--- src/rtl/mem_stage_pkg.sv ---
// Shared constants and types for the memory-access pipeline stage.
// Exports: control bit indices, FSM state enum, full-word byte-enable value.
package mem_stage_pkg;

    localparam int CTL_RD   = 0;
    localparam int CTL_WR   = 1;
    localparam int CTL_RW   = 2;
    localparam int CTL_BYTE = 3;

    localparam logic [3:0] BE_WORD = 4'hF;

    typedef enum logic [1:0] {
        IDLE,
        BUSY,
        DONE
    } state_t;

endpackage

--- src/rtl/mem_lane_align.sv ---
// Byte-lane steering: store replication, byte enables, load byte extract.
// Ports: byte_acc/lane select mode; store_data/load_word in; lanes out.
module mem_lane_align
    import mem_stage_pkg::*;
(
    input  logic        byte_acc,
    input  logic [1:0]  lane,
    input  logic [31:0] store_data,
    input  logic [31:0] load_word,
    output logic [31:0] store_lanes,
    output logic [3:0]  byte_en,
    output logic [31:0] load_data
);

    always_comb begin
        store_lanes = store_data;
        byte_en     = BE_WORD;
        load_data   = load_word;
        if (byte_acc) begin
            store_lanes = {4{store_data[7:0]}};
            byte_en     = 4'b0001 << lane;
            unique case (lane)
                2'd0: load_data = {24'b0, load_word[7:0]};
                2'd1: load_data = {24'b0, load_word[15:8]};
                2'd2: load_data = {24'b0, load_word[23:16]};
                2'd3: load_data = {24'b0, load_word[31:24]};
                default: load_data = load_word;
            endcase
        end
    end

endmodule

--- src/rtl/mem_access_stage.sv ---
// Memory-access stage: EX/M in, req/ack data memory, M/WB results out.
// Ports: clk, reset (async low), EX/M inputs, stall, mem_* bus, wb_*, mem_err.
// Build option: MEM_STAGE_BYTE_EN enables byte accesses and alignment checks.
module mem_access_stage
    import mem_stage_pkg::*;
#(
    parameter int TIMEOUT = 16
) (
    input  logic        clk,
    input  logic        reset,
    input  logic        valid_in,
    input  logic [31:0] address_in,
    input  logic [31:0] data_in,
    input  logic [3:0]  control_in,
    input  logic [4:0]  rgD_index_in,
    output logic        stall,
    output logic        mem_req,
    output logic        mem_we,
    output logic [31:0] mem_addr,
    output logic [31:0] mem_wdata,
    output logic [3:0]  mem_be,
    input  logic        mem_ack,
    input  logic [31:0] mem_rdata,
    output logic        wb_valid,
    output logic [31:0] wb_data,
    output logic [4:0]  wb_rd,
    output logic        wb_reg_write,
    output logic        mem_err
);

    localparam int CW = (TIMEOUT > 2) ? $clog2(TIMEOUT) : 1;

    state_t        state;
    logic [CW-1:0] cnt;
    logic [31:0]   rdata_q;
    logic          err_q;

    logic        is_rd;
    logic        is_wr;
    logic        is_mem;
    logic        byte_acc;
    logic        misalign;
    logic        illegal;
    logic        accept;
    logic        timed_out;
    logic [31:0] al_wdata;
    logic [31:0] al_rdata;
    logic [3:0]  al_be;

    assign is_rd  = control_in[CTL_RD];
    assign is_wr  = control_in[CTL_WR];
    assign is_mem = is_rd | is_wr;

`ifdef MEM_STAGE_BYTE_EN
    assign byte_acc = control_in[CTL_BYTE];
    assign misalign = !byte_acc && (address_in[1:0] != 2'b00);
`else
    logic unused_byte_ctl;
    assign unused_byte_ctl = control_in[CTL_BYTE];
    assign byte_acc = 1'b0;
    assign misalign = 1'b0;
`endif

    assign illegal   = (is_rd && is_wr) || (is_mem && misalign);
    assign accept    = valid_in && is_mem && !illegal;
    assign timed_out = (cnt == CW'(TIMEOUT - 1));

    mem_lane_align u_align (
        .byte_acc    (byte_acc),
        .lane        (address_in[1:0]),
        .store_data  (data_in),
        .load_word   (mem_rdata),
        .store_lanes (al_wdata),
        .byte_en     (al_be),
        .load_data   (al_rdata)
    );

    // Gated by reset so an aborted access releases the pipeline at once.
    always_comb begin
        stall = 1'b0;
        if (reset) begin
            case (state)
                IDLE:    stall = accept;
                BUSY:    stall = 1'b1;
                default: stall = 1'b0;
            endcase
        end
    end

    always_ff @(posedge clk or negedge reset) begin
        if (!reset) begin
            state        <= IDLE;
            cnt          <= '0;
            rdata_q      <= '0;
            err_q        <= 1'b0;
            mem_req      <= 1'b0;
            mem_we       <= 1'b0;
            mem_addr     <= '0;
            mem_wdata    <= '0;
            mem_be       <= '0;
            wb_valid     <= 1'b0;
            wb_data      <= '0;
            wb_rd        <= '0;
            wb_reg_write <= 1'b0;
            mem_err      <= 1'b0;
        end else begin
            mem_err <= 1'b0;
            case (state)
                IDLE: begin
                    wb_valid <= 1'b0;
                    if (valid_in) begin
                        if (illegal) begin
                            wb_valid     <= 1'b1;
                            wb_data      <= address_in;
                            wb_rd        <= rgD_index_in;
                            wb_reg_write <= 1'b0;
                            mem_err      <= 1'b1;
                        end else if (is_mem) begin
                            mem_req   <= 1'b1;
                            mem_we    <= is_wr;
                            mem_addr  <= {address_in[31:2], 2'b00};
                            mem_wdata <= al_wdata;
                            mem_be    <= al_be;
                            cnt       <= '0;
                            state     <= BUSY;
                        end else begin
                            wb_valid     <= 1'b1;
                            wb_data      <= address_in;
                            wb_rd        <= rgD_index_in;
                            wb_reg_write <= control_in[CTL_RW];
                        end
                    end
                end
                BUSY: begin
                    if (mem_ack) begin
                        mem_req <= 1'b0;
                        rdata_q <= al_rdata;
                        err_q   <= 1'b0;
                        state   <= DONE;
                    end else if (timed_out) begin
                        mem_req <= 1'b0;
                        rdata_q <= '0;
                        err_q   <= 1'b1;
                        state   <= DONE;
                    end else begin
                        cnt <= cnt + 1'b1;
                    end
                end
                DONE: begin
                    wb_valid     <= 1'b1;
                    wb_data      <= err_q ? 32'b0 :
                                    (mem_we ? address_in : rdata_q);
                    wb_rd        <= rgD_index_in;
                    wb_reg_write <= control_in[CTL_RW] && !err_q;
                    mem_err      <= err_q;
                    cnt          <= '0;
                    state        <= IDLE;
                end
                default: state <= IDLE;
            endcase
        end
    end

endmodule

--- config.mk ---
export PLATFORM = asap7
export DESIGN_NAME = mem_access_stage
export DESIGN_NICKNAME = d
export VERILOG_FILES = /design/src/rtl/mem_stage_pkg.sv /design/src/rtl/mem_lane_align.sv /design/src/rtl/mem_access_stage.sv
export SDC_FILE = /design/constraint.sdc
export NUM_CORES = 1
export LEC_CHECK = 0
export BUFFER_PORTS_ARGS = -buffer_cell BUFx2_ASAP7_75t_R
export CORE_ASPECT_RATIO = 2
export CORE_MARGIN = 1.2
export CORE_UTILIZATION = 50
export CORNER = BC
export DETAILED_ROUTE_END_ITERATION = 12
export MAX_ROUTING_LAYER = M5
export PLACE_DENSITY = 0.84
export SYNTH_ARGS = -nofsm -noshare
export SYNTH_HDL_FRONTEND = slang
export SYNTH_SLANG_ARGS = --single-unit
--- constraint.sdc ---
# times in ps, capacitances in fF
create_clock -name clk -period 330 [get_ports clk]
set_clock_uncertainty 15 [all_clocks]
set_input_delay 16.5 -clock clk [delete_from_list [all_inputs] [get_ports clk]]
set_output_delay 16.5 -clock clk [all_outputs]
set_load 3 [all_outputs]
--- asap7_excerpts/config.mk ---
# From asap7/config.mk (excerpt)
# The design's config.mk overrides what is set with ?=.
export DONT_USE_CELLS          = *x1p*_ASAP7* *xp*_ASAP7*
export DONT_USE_CELLS          += SDF* ICG*
export PLACE_DENSITY ?= 0.60
export MIN_ROUTING_LAYER       ?= M2
export MIN_CLK_ROUTING_LAYER   ?= M4
export MAX_ROUTING_LAYER       ?= M7
--- asap7_excerpts/tech.lef ---
# From asap7/lef/asap7_tech_1x_201209.lef (excerpt)
LAYER M2
  TYPE ROUTING ;
  DIRECTION HORIZONTAL ;
  WIDTH 0.018 ;
  PITCH 0.045 0.036 ;
END M2
LAYER M3
  TYPE ROUTING ;
  DIRECTION VERTICAL ;
  PITCH 0.036 ;
  WIDTH 0.018 ;
END M3
LAYER M4
  TYPE ROUTING ;
  DIRECTION HORIZONTAL ;
  PITCH 0.048 ;
  WIDTH 0.024 ;
END M4
LAYER M5
  TYPE ROUTING ;
  DIRECTION VERTICAL ;
  PITCH 0.048 ;
  WIDTH 0.024 ;
END M5
LAYER M6
  TYPE ROUTING ;
  DIRECTION HORIZONTAL ;
  PITCH 0.064 ;
  WIDTH 0.032 ;
END M6
LAYER M7
  TYPE ROUTING ;
  DIRECTION VERTICAL ;
  PITCH 0.064 ;
  WIDTH 0.032 ;
  TYPE ROUTING ;
  DIRECTION VERTICAL ;
END M7
# From asap7/lef/asap7sc7p5t_28_R_1x_220121a.lef (excerpt)
SITE asap7sc7p5t
  CLASS CORE ;
  SIZE 0.054 BY 0.270 ;
END asap7sc7p5t
--- asap7_excerpts/setRC.tcl ---
# From asap7/setRC.tcl (excerpt)
# kohm/um and fF/um, for estimates until the routed wires are extracted.
set_layer_rc -layer M2 -resistance 4.62311E-02 -capacitance 1.84542E-01
set_layer_rc -layer M3 -resistance 3.63251E-02 -capacitance 1.53955E-01
set_layer_rc -layer M4 -resistance 2.03083E-02 -capacitance 1.89434E-01
set_layer_rc -layer M5 -resistance 1.93005E-02 -capacitance 1.71593E-01
set_layer_rc -layer M6 -resistance 1.18619E-02 -capacitance 1.76146E-01
set_layer_rc -layer M7 -resistance 1.25311E-02 -capacitance 1.47030E-01
set_wire_rc -signal -resistance 3.23151E-02 -capacitance 1.73323E-01
set_wire_rc -clock -resistance 5.13971E-02 -capacitance 1.44549E-01
--- asap7_excerpts/cells.lib ---
/* An excerpt, not the whole library; the values are those that the flow read. It holds, for a
   selection of cell families, the type with the most instances after synthesis of the first run. It
   also covers part of the worst setup path after layout of the first run. Delay tables are given
   for some arcs of that path. All files have the units and conditions of the first. Everything else
   is left out. */
/* asap7/lib/NLDM/asap7sc7p5t_AO_RVT_FF_nldm_211120.lib.gz */
library (asap7sc7p5t_AO_RVT_FF_nldm_211120) {
  delay_model : table_lookup;
  capacitive_load_unit (1,ff);
  leakage_power_unit : "1pW";
  time_unit : "1ps";
  voltage_unit : "1V";
  nom_temperature : 0;
  nom_voltage : 0.77;
  operating_conditions (PVT_0P77V_0C) {
    process : 1;
    temperature : 0;
    voltage : 0.77;
  }
  cell (AO21x1_ASAP7_75t_R) {
    area : 0.08748;
    leakage_power () {
      value : 82.0151;
    }
    pin (Y) {
      direction : output;
      function : "(A1 * A2) + (B)";
    }
    pin (A1) {
      direction : input;
      capacitance : 0.620008;
    }
    pin (A2) {
      direction : input;
      capacitance : 0.634173;
    }
    pin (B) {
      direction : input;
      capacitance : 0.634463;
    }
  }
}
/* asap7/lib/NLDM/asap7sc7p5t_INVBUF_RVT_FF_nldm_220122.lib.gz */
library (asap7sc7p5t_INVBUF_RVT_FF_nldm_211120) {
  lu_table_template (delay_template_7x7_x1) {
    variable_1 : input_net_transition;
    variable_2 : total_output_net_capacitance;
  }
  cell (BUFx2_ASAP7_75t_R) {
    area : 0.0729;
    pin (Y) {
      direction : output;
      function : "A";
      timing () {
        related_pin : "A";
        timing_sense : positive_unate;
        timing_type : combinational;
        cell_rise (delay_template_7x7_x1) {
          index_1 ("5, 10, 20, 40, 80, 160, 320");
          index_2 ("1.44, 2.88, 5.76, 11.52, 23.04, 46.08, 92.16");
          values ( \
            "12.833, 15.1458, 19.2469, 27.0069, 42.2618, 72.6543, 133.354", \
            "14.375, 16.6819, 20.7855, 28.5441, 43.7948, 74.1835, 134.892", \
            "17.1077, 19.4002, 23.4934, 31.2509, 46.5124, 76.8973, 137.61", \
            "20.8177, 23.184, 27.2907, 35.1222, 50.3904, 80.7705, 141.482", \
            "25.6039, 28.1015, 32.3042, 40.0777, 55.4388, 85.8452, 146.558", \
            "31.6728, 34.398, 38.8072, 46.5747, 61.8341, 92.0182, 152.527", \
            "38.4882, 41.6179, 46.4592, 54.3858, 69.8277, 100.137, 160.306" \
          );
        }
      }
    }
    pin (A) {
      direction : input;
      capacitance : 0.577042;
    }
  }
  cell (INVx1_ASAP7_75t_R) {
    area : 0.04374;
    leakage_power () {
      value : 32.6162;
    }
    pin (Y) {
      direction : output;
      function : "!A";
    }
    pin (A) {
      direction : input;
      capacitance : 0.683716;
    }
  }
}
/* asap7/lib/NLDM/asap7sc7p5t_SIMPLE_RVT_FF_nldm_211120.lib.gz */
library (asap7sc7p5t_SIMPLE_RVT_FF_nldm_250407) {
  lu_table_template (delay_template_7x7) {
    variable_1 : input_net_transition;
    variable_2 : total_output_net_capacitance;
  }
  cell (AND3x2_ASAP7_75t_R) {
    area : 0.10206;
    pin (Y) {
      direction : output;
      function : "(A * B * C)";
      timing () {
        related_pin : "A";
        timing_sense : positive_unate;
        timing_type : combinational;
        cell_rise (delay_template_7x7) {
          index_1 ("5, 10, 20, 40, 80, 160, 320");
          index_2 ("1.44, 2.88, 5.76, 11.52, 23.04, 46.08, 92.16");
          values ( \
            "19.7908, 22.7188, 27.5813, 36.007, 51.625, 82.1707, 143.01", \
            "21.0839, 24.0122, 28.8687, 37.2853, 52.9175, 83.4654, 144.317", \
            "23.8646, 26.776, 31.6239, 40.0569, 55.6743, 86.2347, 147.083", \
            "28.2914, 31.2559, 36.2005, 44.7001, 60.3662, 90.9164, 151.755", \
            "34.4359, 37.4083, 42.3086, 50.8737, 66.7762, 97.4245, 158.276", \
            "42.8951, 46.0487, 51.075, 59.6349, 75.3844, 106.149, 167.247", \
            "54.5027, 57.9922, 63.3499, 72.1495, 87.9087, 118.352, 179.421" \
          );
        }
      }
    }
    pin (A) {
      direction : input;
      capacitance : 0.654126;
    }
    pin (B) {
      direction : input;
      capacitance : 0.612335;
    }
    pin (C) {
      direction : input;
      capacitance : 0.645518;
    }
  }
}
/* asap7/lib/NLDM/asap7sc7p5t_SEQ_RVT_FF_nldm_220123.lib */
library (asap7sc7p5t_SEQ_RVT_FF_nldm_220123) {
  cell (DFFASRHQNx1_ASAP7_75t_R) {
    area : 0.37908;
    leakage_power () {
      value : 190.671;
    }
    pin (QN) {
      direction : output;
      function : "IQN";
    }
    pin (CLK) {
      direction : input;
      capacitance : 0.503152;
    }
    pin (D) {
      direction : input;
      capacitance : 0.623429;
    }
    pin (RESETN) {
      direction : input;
      capacitance : 0.802909;
    }
    pin (SETN) {
      direction : input;
      capacitance : 1.16446;
    }
    ff (IQN,IQNN) {
      clear : "!SETN";
      clocked_on : "CLK";
      next_state : "!D";
      preset : "!RESETN";
    }
  }
}
# Use of the excerpt's cells after synthesis of the first run
# synth_cell_usage
cell_type,count,total_area_um2
INVx1,145,6.342
DFFASRHQNx1,144,54.588
AO21x1,103,9.010
BUFx2,47,3.426
types not in the excerpt (24),260,30.560
all cells,699,103.926

# Worst setup path after layout of the first run, arc by arc
# Loads are pin plus wire capacitance. Wire resistance can move a delay away from a plain table lookup.
# layout_launch
path_type,reg-to-output
launch_clk_at_ps,64.1
# layout_path_arcs
cell_type,pins,edge_in_out,input_wire_delay_ps,input_slew_ps,fanout,output_load_fF,arc_delay_ps
DFFASRHQNx1,CLK->QN,rise->rise,0.0,12.7,11,11.00,72.6
AND3x2,A->Y,rise->rise,1.8,76.8,34,32.32,69.5
AND2x2,B->Y,rise->rise,3.9,113.7,2,1.29,28.8
OA21x2,A2->Y,rise->rise,0.1,10.6,1,0.61,15.3
BUFx2,A->Y,rise->rise,0.0,7.9,1,3.62,16.8
# layout_path_end
arrival_ps,273.6
required_ps,298.5
path_slack_ps,24.9

==> results.toml, run 1 <==
[status]
outcome = "completed"

[worst_setup_path]
timing.setup.critical_path_class = "flop to output pin"
critPathArrivalTime_ps = 274
end_kind = "output pin"
cp-start-kind = "flop"
critical_path.max_fanout = 34
cp.required_ps = 299

[timing]
worst_slew_pin_slew_ps = 169.6
hold_viol_final = 0
layout_worst_path_cycle_share = 0.9246
setup_ws_ps = 24.88
timing.final.setup_violations = 0
max_slew_vio_count = 0
finalWorstPathRequiredPeriod_ps = 305.1
grt_setup_unrepaired = "no"
setup_total_negative_slack_ps = 0
fmaxAchievable_mhz = 3277
relSlewSlack = 0.4701

[finish]
multi_input_comb_area_um2 = 37.54
layout_commonest_cell = "BUFx2"
seqCellArea_um2 = 54.59
final_net_count = 1599
filler_cell_count = 629
drive_gt1_frac = 0.5156
area_growth_syn_to_layout_pct = 59.61
diodes = 0
most-common-layout-cells = "BUFx2 (677), INVx1 (145), DFFASRHQNx1 (144), TIEHIx1 (144), AO21x1 (103)"

[floorplan]
floorplan.die.width_um = 12.59
io_pins = 220
cell_row_count = 74
floorplan.die_area_um2 = 287.0
coreArea_um2 = 202.8
die-height_um = 22.79
start_util = 0.5124

[global_route]
grt_start_max_net_pins = 68
grt_pass1_wl_mm = 4.510
via_count_of_the_first_global_routing_pass = 8858
gr-usage-m2 = 0.2300
grt_overflow_total = 0
global_routing_m4_resource_utilization = 0.04235
grt_util_m3 = 0.2772
global_route.usage.total = 0.1595
grt_busiest_layer = "M3"

[logic_synthesis]
synth_sequential_area_ratio = 0.5253
synth_area_leader_cell = "DFFASRHQNx1"
post_synth_num_cell_types = 28
synth_area_per_cell_um2 = 0.1487
yosys.area.top_type_share = 0.5253
synth-seq-cells = 144
mappedNetlistArea_um2 = 103.9
netlist_instances = 699
synth.area.top_cells = "DFFASRHQNx1 (53%), AO21x1 (8.7%), AO31x2 (7.2%)"
ys_warn_count = 1

[cts]
numClockSinks = 144
post_cts_resized = 0
cts-buffers-inserted = 17
htree_levels = 4
worst_setup_hold_path_clk_slew_ps = 13
tritoncts_clock_tree = "built"
postCtsSetupRepairBufs = 0
cell_chosen_for_the_clock_root = "BUFx4"
cts_hold_buf = 239
buffer_levels_on_the_longest_clock_path = 2
clkLatencyLatePin_ps = 64

[pwr]
ir_drop_mv = 8.809
pwr_density_cell_nw_per_um2 = 20000
p_leak_nw = 75.64

[drt]
detail_route.vias_per_cell = 6.766
detail_route.first_pass.iterations = 4
drt-wirelength-per-cell_um = 2.362
detailroute.via_count = 11170
violation_count_after_the_first_detailed_route_iteration = 322
remaining_drc_errors = 0
drtAntennaViolNets = 0
totalWireLength_mm = 3.899

[flow_run]
max_cap_violations = 0

[place]
pre_cts_slack_ps = 79.25
hpwlAfterDp_mm = 1.862
gp_congestion = 0.6080
port_buffers = 216

[hold_path]
min-delay-path-class = "input port to async pin"
-- Yosys cell counts --
master / count
DFFASRHQNx1: 144
OA22x2: 1
NAND2x1: 5
BUFx3: 12
INVx2: 2
TIELOx1: 1
AO31x2: 32
BUFx4f: 1
BUFx2: 47
OA211x2: 1
AO21x1: 103
AO32x1: 32
OA21x2: 5
TIEHIx1: 1
XOR2x2: 1
AOI22x1: 2
AOI21x1: 35
BUFx6f: 5
NOR2x1: 2
OAI21x1: 3
AND2x2: 4
AND3x1: 70
OR3x1: 6
AND4x1: 34
OAI22x1: 1
OR2x2: 2
OR4x1: 2
INVx1: 145
-- registers in the layout, indices dropped and copies added (netlist names) --
register,count
cnt,4
err_q,1
mem_addr,30
mem_be,1
mem_err,1
mem_req,1
mem_wdata,32
mem_we,1
rdata_q,32
state,2
wb_data,32
wb_rd,5
wb_reg_write,1
wb_valid,1
-- layer usage --
layer / wire, um / vias up
M7: 0 / -
M6: 0 / 0
M5: 233 / 0
M4: 535 / 207
M3: 2151 / 1374
M2: 979 / 5795
M1: - / 3794
-- final timing paths --
check	cells past startpoint	start	slack (ps)	endpoint
min in group clk	6	mem_rdata[14]	3	rdata_q[14]
max reg2reg	6	state[1]	36	mem_addr[17]
min reg2reg	1	cnt[3]	26	cnt[3]
max in group asynchronous	6	reset	199	wb_reg_write
max	4	state[1]	25	stall
min	5	reset	1	mem_req
-- worst max-delay path: stages, from the launching register on --
cell         delay (ps)
DFFASRHQNx1          73
AND3x2               70
AND2x2               29
OA21x2               15
BUFx2                17
-- kinds of logic (layout without fill, tap and decap cells) --
| family | Yosys count | after routing | synth area share |
|---|---|---|---|
| AOI/OAI and AO/OA | 215 | 215 | 0.2487 |
| buffers and inverters | 212 | 872 | 0.1134 |
| DFF | 144 | 144 | 0.5253 |
| and+or+nand+nor | 125 | 125 | 0.1103 |
| other | 2 | 146 | 0.0008418 |
| xor gates and xnor gates | 1 | 1 | 0.001543 |
-- cell type report --
class                   count  share of cell area
flip-flops and latches    144              0.3291
repair buffers            693              0.3074
multi-input cells         341              0.2263
inverters                 147             0.03894
tie cells                 146             0.03850
clock buffers              26             0.03085
well taps                 148             0.02602
clock inverters             6            0.002901
-- where the power goes --
part | switching [mW] | internal (mW) | leakage, nW
clock network | 0.276 | 0.438 | 5.15
logic | 0.791 | 0.704 | 54.1
registers | 0.141 | 0.967 | 16.4
-- stage by stage --
stage	util	power [mW]	cell area, um^2	hold slack, ps	instances
finish	0.8178	3.317	165.9	1.401	1651
global route	0.8178	3.384	165.9	-0.2728	1651
CTS	0.7376	3.107	149.6	-41.31	1428
detailed placement	0.6241	2.237	126.6	13.19	1157
global placement	0.6241	2.220	126.6	13.61	1157
floorplan	-	1.924	110.2	-15.40	843
No activity file was read; power rests on OpenSTA's default activity.
==> run 2, diff against run 1 <==
- GPL_TIMING_DRIVEN: unset -> 0
==> run 2 against run 1 <==
  * Global-route usage rose by 1.5 points
  * Clock power down 3%
  * Total power up 1.3%
  * Largest cell class is now buffers
  * Fmax grew 16%
  * Hold slack about the same
  * Via count is 4.2% higher
  * Register-to-register slack improved by 61 ps
  * Cell count rose by 3.1%
  * Combinational power rose by 4%
  * Largest power group unchanged
  * Highest routed layer unchanged
  * Wire length grew 6.5%
==> results.toml, run 2 (same netlist as run 1, synthesis figures left out) <==
[drt]
detailroute.via_count = 11640
remaining_drc_errors = 0
drt-wirelength-per-cell_um = 2.440
detail_route.vias_per_cell = 6.838
detail_route.first_pass.iterations = 4
drtAntennaViolNets = 0
totalWireLength_mm = 4.153
violation_count_after_the_first_detailed_route_iteration = 256

[finish]
most-common-layout-cells = "BUFx2 (728), INVx1 (145), DFFASRHQNx1 (144), TIEHIx1 (144), AO21x1 (103)"
final_net_count = 1650
filler_cell_count = 641
finalCoreUtilization = 0.8379
seqCellArea_um2 = 54.59
diodes = 0
multi_input_comb_area_um2 = 37.47
top_regs = "mem_wdata x32, rdata_q x32, wb_data x32"
area_growth_syn_to_layout_pct = 63.54
layout_commonest_cell = "BUFx2"
postLayoutCellArea_um2 = 170.0
drive_gt1_frac = 0.5302

[cts]
cts-buffers-inserted = 17
clkLatencyLatePin_ps = 65
buffer_levels_on_the_longest_clock_path = 2
cell_chosen_for_the_clock_root = "BUFx4"
htree_levels = 4
post_cts_resized = 0
numClockSinks = 144
tritoncts_clock_tree = "built"
worst_setup_hold_path_clk_slew_ps = 12

[pwr]
power.internal_mw = 2.137
ir_drop_mv = 9.100
p_leak_nw = 79.11
p_seq_frac = 0.329
netSwitchingFraction = 0.3639
share_of_power_burned_in_the_clock_network = 0.206
pwr_density_cell_nw_per_um2 = 19770
combinationalPowerShare = 0.464
power_switching_mw = 1.222

[timing]
fmaxAchievable_mhz = 3810
layout_worst_path_cycle_share = 0.7954
max_slew_vio_count = 0
setup_ws_ps = 67.53
hold_viol_final = 0
finalWorstPathRequiredPeriod_ps = 262.5
setup_total_negative_slack_ps = 0
timing.final.setup_violations = 0
grt_setup_unrepaired = "no"
relSlewSlack = 0.6222
worst_slew_pin_slew_ps = 120.9

[flow_run]
max_cap_violations = 0

[worst_setup_path]
r2r_setup_slack_ps = 97
cp.required_ps = 299
timing.setup.critical_path_class = "flop to output pin"
cpPeakStageDelay_ps = 43
end_kind = "output pin"
cp-start-kind = "flop"
critPathArrivalTime_ps = 231
cp_slowest_cell = "DFFASRHQNx1"
cell_by_cell_trace_of_the_critical_path = "BUFx3 > AND2x2 > BUFx2 > OA21x2 > BUFx2"
critical_path.max_fanout = 10
critical_path.most_common_cell = "BUFx2"

[floorplan]
io_pins = 220
floorplan.die_area_um2 = 287.0
start_util = 0.5124
cell_row_count = 74
coreArea_um2 = 202.8
floorplan.die.width_um = 12.59
die-height_um = 22.79

[global_route]
global_route.usage.total = 0.1742
grt_pass1_wl_mm = 4.820
grt_start_max_net_pins = 63
grt_overflow_total = 0
via_count_of_the_first_global_routing_pass = 9174

[place]
dpl-instance-area_um2 = 130.9
port_buffers = 216
pre_cts_slack_ps = 132.1
hpwlAfterDp_mm = 2.051
gp_congestion = 0.6232

[hold_path]
min-delay-path-class = "input port to flop"

[status]
outcome = "completed"
-- run 2: cell count changes in the layout (fill, tap and decap cells not counted), sizes merged --
cell	previous run	this run
BUF	719	774
INV	153	149
-- run 2: metal layers --
| metal | wire length (um) | part of all wire | global-route usage |
|---|---|---|---|
| M2 | 1035 | 0.25 | 0.2483 |
| M3 | 2282 | 0.55 | 0.3120 |
| M4 | 547 | 0.13 | 0.03611 |
| M5 | 288 | 0.069 | 0.05037 |
| M6 | 0 | 0 | - |
| M7 | 0 | 0 | - |
-- run 2: stage by stage --
stage	power [mW]	hold slack (ps)	instances
2_1_floorplan	1.924	-15.40	843
3_3_place_gp	2.259	17.96	1207
3_5_place_dp	2.276	9.067	1209
4_1_cts	3.133	-40.93	1493
5_1_grt	3.421	-0.3364	1702
6_report	3.359	1.372	1702
-- run 2: final timing paths --
check                                  start      endpoint  cells past startpoint
worst max register to register      state[0]  mem_addr[11]                      8
max in group asynchronous              reset   mem_addr[7]                      7
worst min-delay path            mem_rdata[1]    rdata_q[1]                      6
worst max-delay path                state[1]         stall                      5
min in group asynchronous              reset  mem_addr[28]                      6
worst min register to register        cnt[3]        cnt[3]                      1
-- run 2: critical path, delay by kind of cell (launching register included) --
kind,cells,cell delay [ps]
buffers and inverters,3,70
flip-flops,1,43
AND/OR/NAND/NOR,1,29
AO/OA/AOI/OAI,1,21
-- run 2: final cells by class --
class	count	share of cell area
Buffer	65	0.03131
Clock buffer	30	0.03088
Clock inverter	2	0.0009436
Inverter	147	0.03800
Multi-Input combinational cell	341	0.2205
Sequential cell	144	0.3212
Tap cell	148	0.02539
Tie cell	146	0.03757
Timing Repair Buffer	679	0.2942
-- run 2: what timing repair did --
| action | 4_1_cts | 5_1_grt |
|---|---|---|
| setup endpoints to repair | 0 | 0 |
| setup buffers | 0 | 0 |
| hold buffers | 252 | 209 |
| endpoints found under the hold margin | 285 | 104 |
-- run 2: power by group through the flow --
stage	combinational [mW]	sequential [mW]	clock, mW
after floorplan	0.839	1.09	0
after global placement	1.16	1.10	0
after detailed placement	1.18	1.10	0
after CTS	1.36	1.09	0.681
after global routing	1.60	1.11	0.708
final	1.56	1.11	0.693
==> run 3, diff against run 2 <==
- ABC_AREA: unset -> 1
- CORE_UTILIZATION: 50 -> 49
- PLACE_DENSITY: 0.84 -> 0.86
- clock period: 330 -> 230 ps (I/O delays scaled with it)
==> run 3 against run 2 <==
  * The run now ends with setup timing unresolved
  * Largest power group unchanged
  * Flip-flop and latch count unchanged
  * Synthesized cell count up 9.2%
  * Core utilization up 0.35 points
  * Non-clock buffer count up 61
==> results.toml, run 3 <==
[logic_synthesis]
synth_area_leader_cell = "DFFASRHQNx1"
yosys.area_share.adder = 0
yosys.area_share.simple = 0.1755
post_synth_num_cell_types = 27
mappedNetlistArea_um2 = 106.3
ys_warn_count = 1
yosysMostFrequentCell = "INVx1"
synth_area_per_cell_um2 = 0.1393
synth_sequential_area_ratio = 0.5134
synth.area.top_cells = "DFFASRHQNx1 (51%), OAI21x1 (7.7%), INVx1 (7.3%)"
async_flop_share = 1.000
synthTopCellsByCount = "INVx1 (178), DFFASRHQNx1 (144), NOR2x1 (75)"
main_combinational_cell_family_by_area_after_synthesis = "compound AO/OA/AOI/OAI gates"
synth-seq-cells = 144
netlist_instances = 763
yosys.area.top_type_share = 0.5134
ys.flop_type = "DFFASRHQNx1"
synth_xor_xnor_area_share = 0.003017
synth_compound_area_frac = 0.1914

[global_route]
grt_overflow_total = 0
grt_start_max_net_pins = 58
global_routing_m4_resource_utilization = 0.04606
grt_util_m3 = 0.3017
grt_busiest_layer = "M3"
grt_pass1_wl_mm = 4.830
via_count_of_the_first_global_routing_pass = 9360
gr-usage-m2 = 0.2295
global_route.usage.total = 0.1691

[floorplan]
floorplan.die.width_um = 12.82
die-height_um = 23.23
io_pins = 220
floorplan.die_area_um2 = 297.7
coreArea_um2 = 212.8
cell_row_count = 76
start_util = 0.4997

[worst_setup_path]
critical_path.max_fanout = 2
cp.required_ps = 204
timing.setup.critical_path_class = "flop to output pin"
reg2reg_depth = 8
critPathArrivalTime_ps = 211
r2r_setup_slack_ps = 2
end_kind = "output pin"
cp-start-kind = "flop"
reg2reg_to = "wb_data[30]"
startpoint_of_the_worst_slack_reg_to_reg_timing_path = "state[0]"

[timing]
hold_viol_final = 0
fmaxAchievable_mhz = 4202
max_slew_vio_count = 0
final.hold.worst_slack_ps = 0.9453
layout_worst_path_cycle_share = 1.035
relSlewSlack = 0.4878
timing.final.setup_violations = 1
setup_ws_ps = -7.972
finalWorstPathRequiredPeriod_ps = 238.0
grt_setup_unrepaired = "yes"
worst_slew_pin_slew_ps = 163.9

[finish]
top_regs = "mem_wdata x32, rdata_q x32, wb_data x32"
final_net_count = 1796
filler_cell_count = 740
most-common-layout-cells = "BUFx2 (762), INVx1 (176), DFFASRHQNx1 (144), TIEHIx1 (144), NOR2x1 (75)"
diodes = 0
final-instance-count-excl-fill = 1852
seqCellArea_um2 = 54.59
area_growth_syn_to_layout_pct = 68.38
layout_commonest_cell = "BUFx2"
multi_input_comb_area_um2 = 39.54
drive_gt1_frac = 0.5318
finalCoreUtilization = 0.8414

[status]
violated_checks = "setup timing"
outcome = "complete, but fails checks"

[drt]
drt-wirelength-per-cell_um = 2.198
drtAntennaViolNets = 0
detail_route.first_pass.iterations = 4
detail_route.vias_per_cell = 6.113
violation_count_after_the_first_detailed_route_iteration = 218
totalWireLength_mm = 4.071
detailroute.via_count = 11320
remaining_drc_errors = 0

[cts]
htree_levels = 4
cts-buffers-inserted = 17
buffer_levels_on_the_longest_clock_path = 2
clkLatencyLatePin_ps = 64
worst_setup_hold_path_clk_slew_ps = 12
cell_chosen_for_the_clock_root = "BUFx4"
tritoncts_clock_tree = "built"
numClockSinks = 144

[flow_run]
max_cap_violations = 0

[hold_path]
worstHoldPathCells = 5
min-delay-path-class = "input port to flop"
timing.hold.worst.start = "mem_ack"
endpoint_of_the_worst_hold_timing_path = "rdata_q[0]"

[place]
gp_congestion = 0.6041
dp.cells = 1277
hpwlAfterDp_mm = 1.964
port_buffers = 216

[pwr]
p_leak_nw = 88.88
ir_drop_mv = 13.62
pwr_density_cell_nw_per_um2 = 24810
[run 3: through the flow]
stage / TNS (ps) / power, mW / area (um^2) / setup WS [ps]
after floorplan: 0 / 2.627 / 112.6 / 33.24
after global placement: -76.34 / 3.079 / 132.8 / -76.34
after detailed placement: 0 / 3.101 / 133.5 / 4.788
after CTS: -6.717 / 4.200 / 159.0 / -6.717
after global routing: -26.87 / 4.540 / 179.0 / -14.38
final: -7.972 / 4.441 / 179.0 / -7.972
[run 3: where the power goes]
part,total (mW),switching [mW],internal (mW)
registers,1.56,0.212,1.35
logic,1.95,1.08,0.871
clock network,0.928,0.415,0.513
total,4.44,1.71,2.73
[run 3: layout make-up]
cell class / instances / area share
Tie cell: 146 / 0.03567
Tap cell: 152 / 0.02476
Buffer: 44 / 0.02566
Clock buffer: 21 / 0.02248
Clock inverter: 11 / 0.006434
Sequential cell: 144 / 0.3049
Multi-Input combinational cell: 392 / 0.2209
Timing Repair Buffer: 761 / 0.3144
Inverter: 181 / 0.04480
[run 3: critical path, cell delays in order, from the launching register on]
cell and delay (ps):
DFFASRHQNx1 42, BUFx6f 16, NAND2x2 10, NOR2x2 12, NAND2x2 12, BUFx6f 15, INVx2 5, OA21x2 18
BUFx6f 14
[run 3: how the worst max path moves through the flow]
stage / to / from / cells after the start / slack, ps
floorplan: rdata_q[10] / cnt[0] / 7 / 33
global placement: stall / reset / 3 / -76
detailed placement: mem_wdata[7] / state[1] / 7 / 5
CTS: stall / state[0] / 8 / -7
global route: stall / state[0] / 8 / -14
finish: stall / state[0] / 8 / -8
[run 3: kinds of logic after synthesis]
logic type | count (synthesis)
AO/OA/AOI/OAI | 183
buffers and inverters | 226
flip-flops | 144
other | 2
XOR/XNOR | 2
AND/OR/NAND/NOR | 206
[run 3: what timing repair did]
item,CTS,global route
setup endpoints to repair,1,86
hold buffers,267,260
gates cloned,0,4
setup buffers,8,5
pin swaps,2,2
endpoints found under the hold margin,285,105
gates resized for setup,7,17
[run 3: layer usage]
| layer | vias to the layer above | wire length (um) |
|---|---|---|
| M6 | 0 | 0 |
| M1 | 4030 | - |
| M7 | - | 0 |
| M4 | 230 | 489 |
| M5 | 0 | 271 |
| M2 | 5894 | 1018 |
| M3 | 1168 | 2292 |
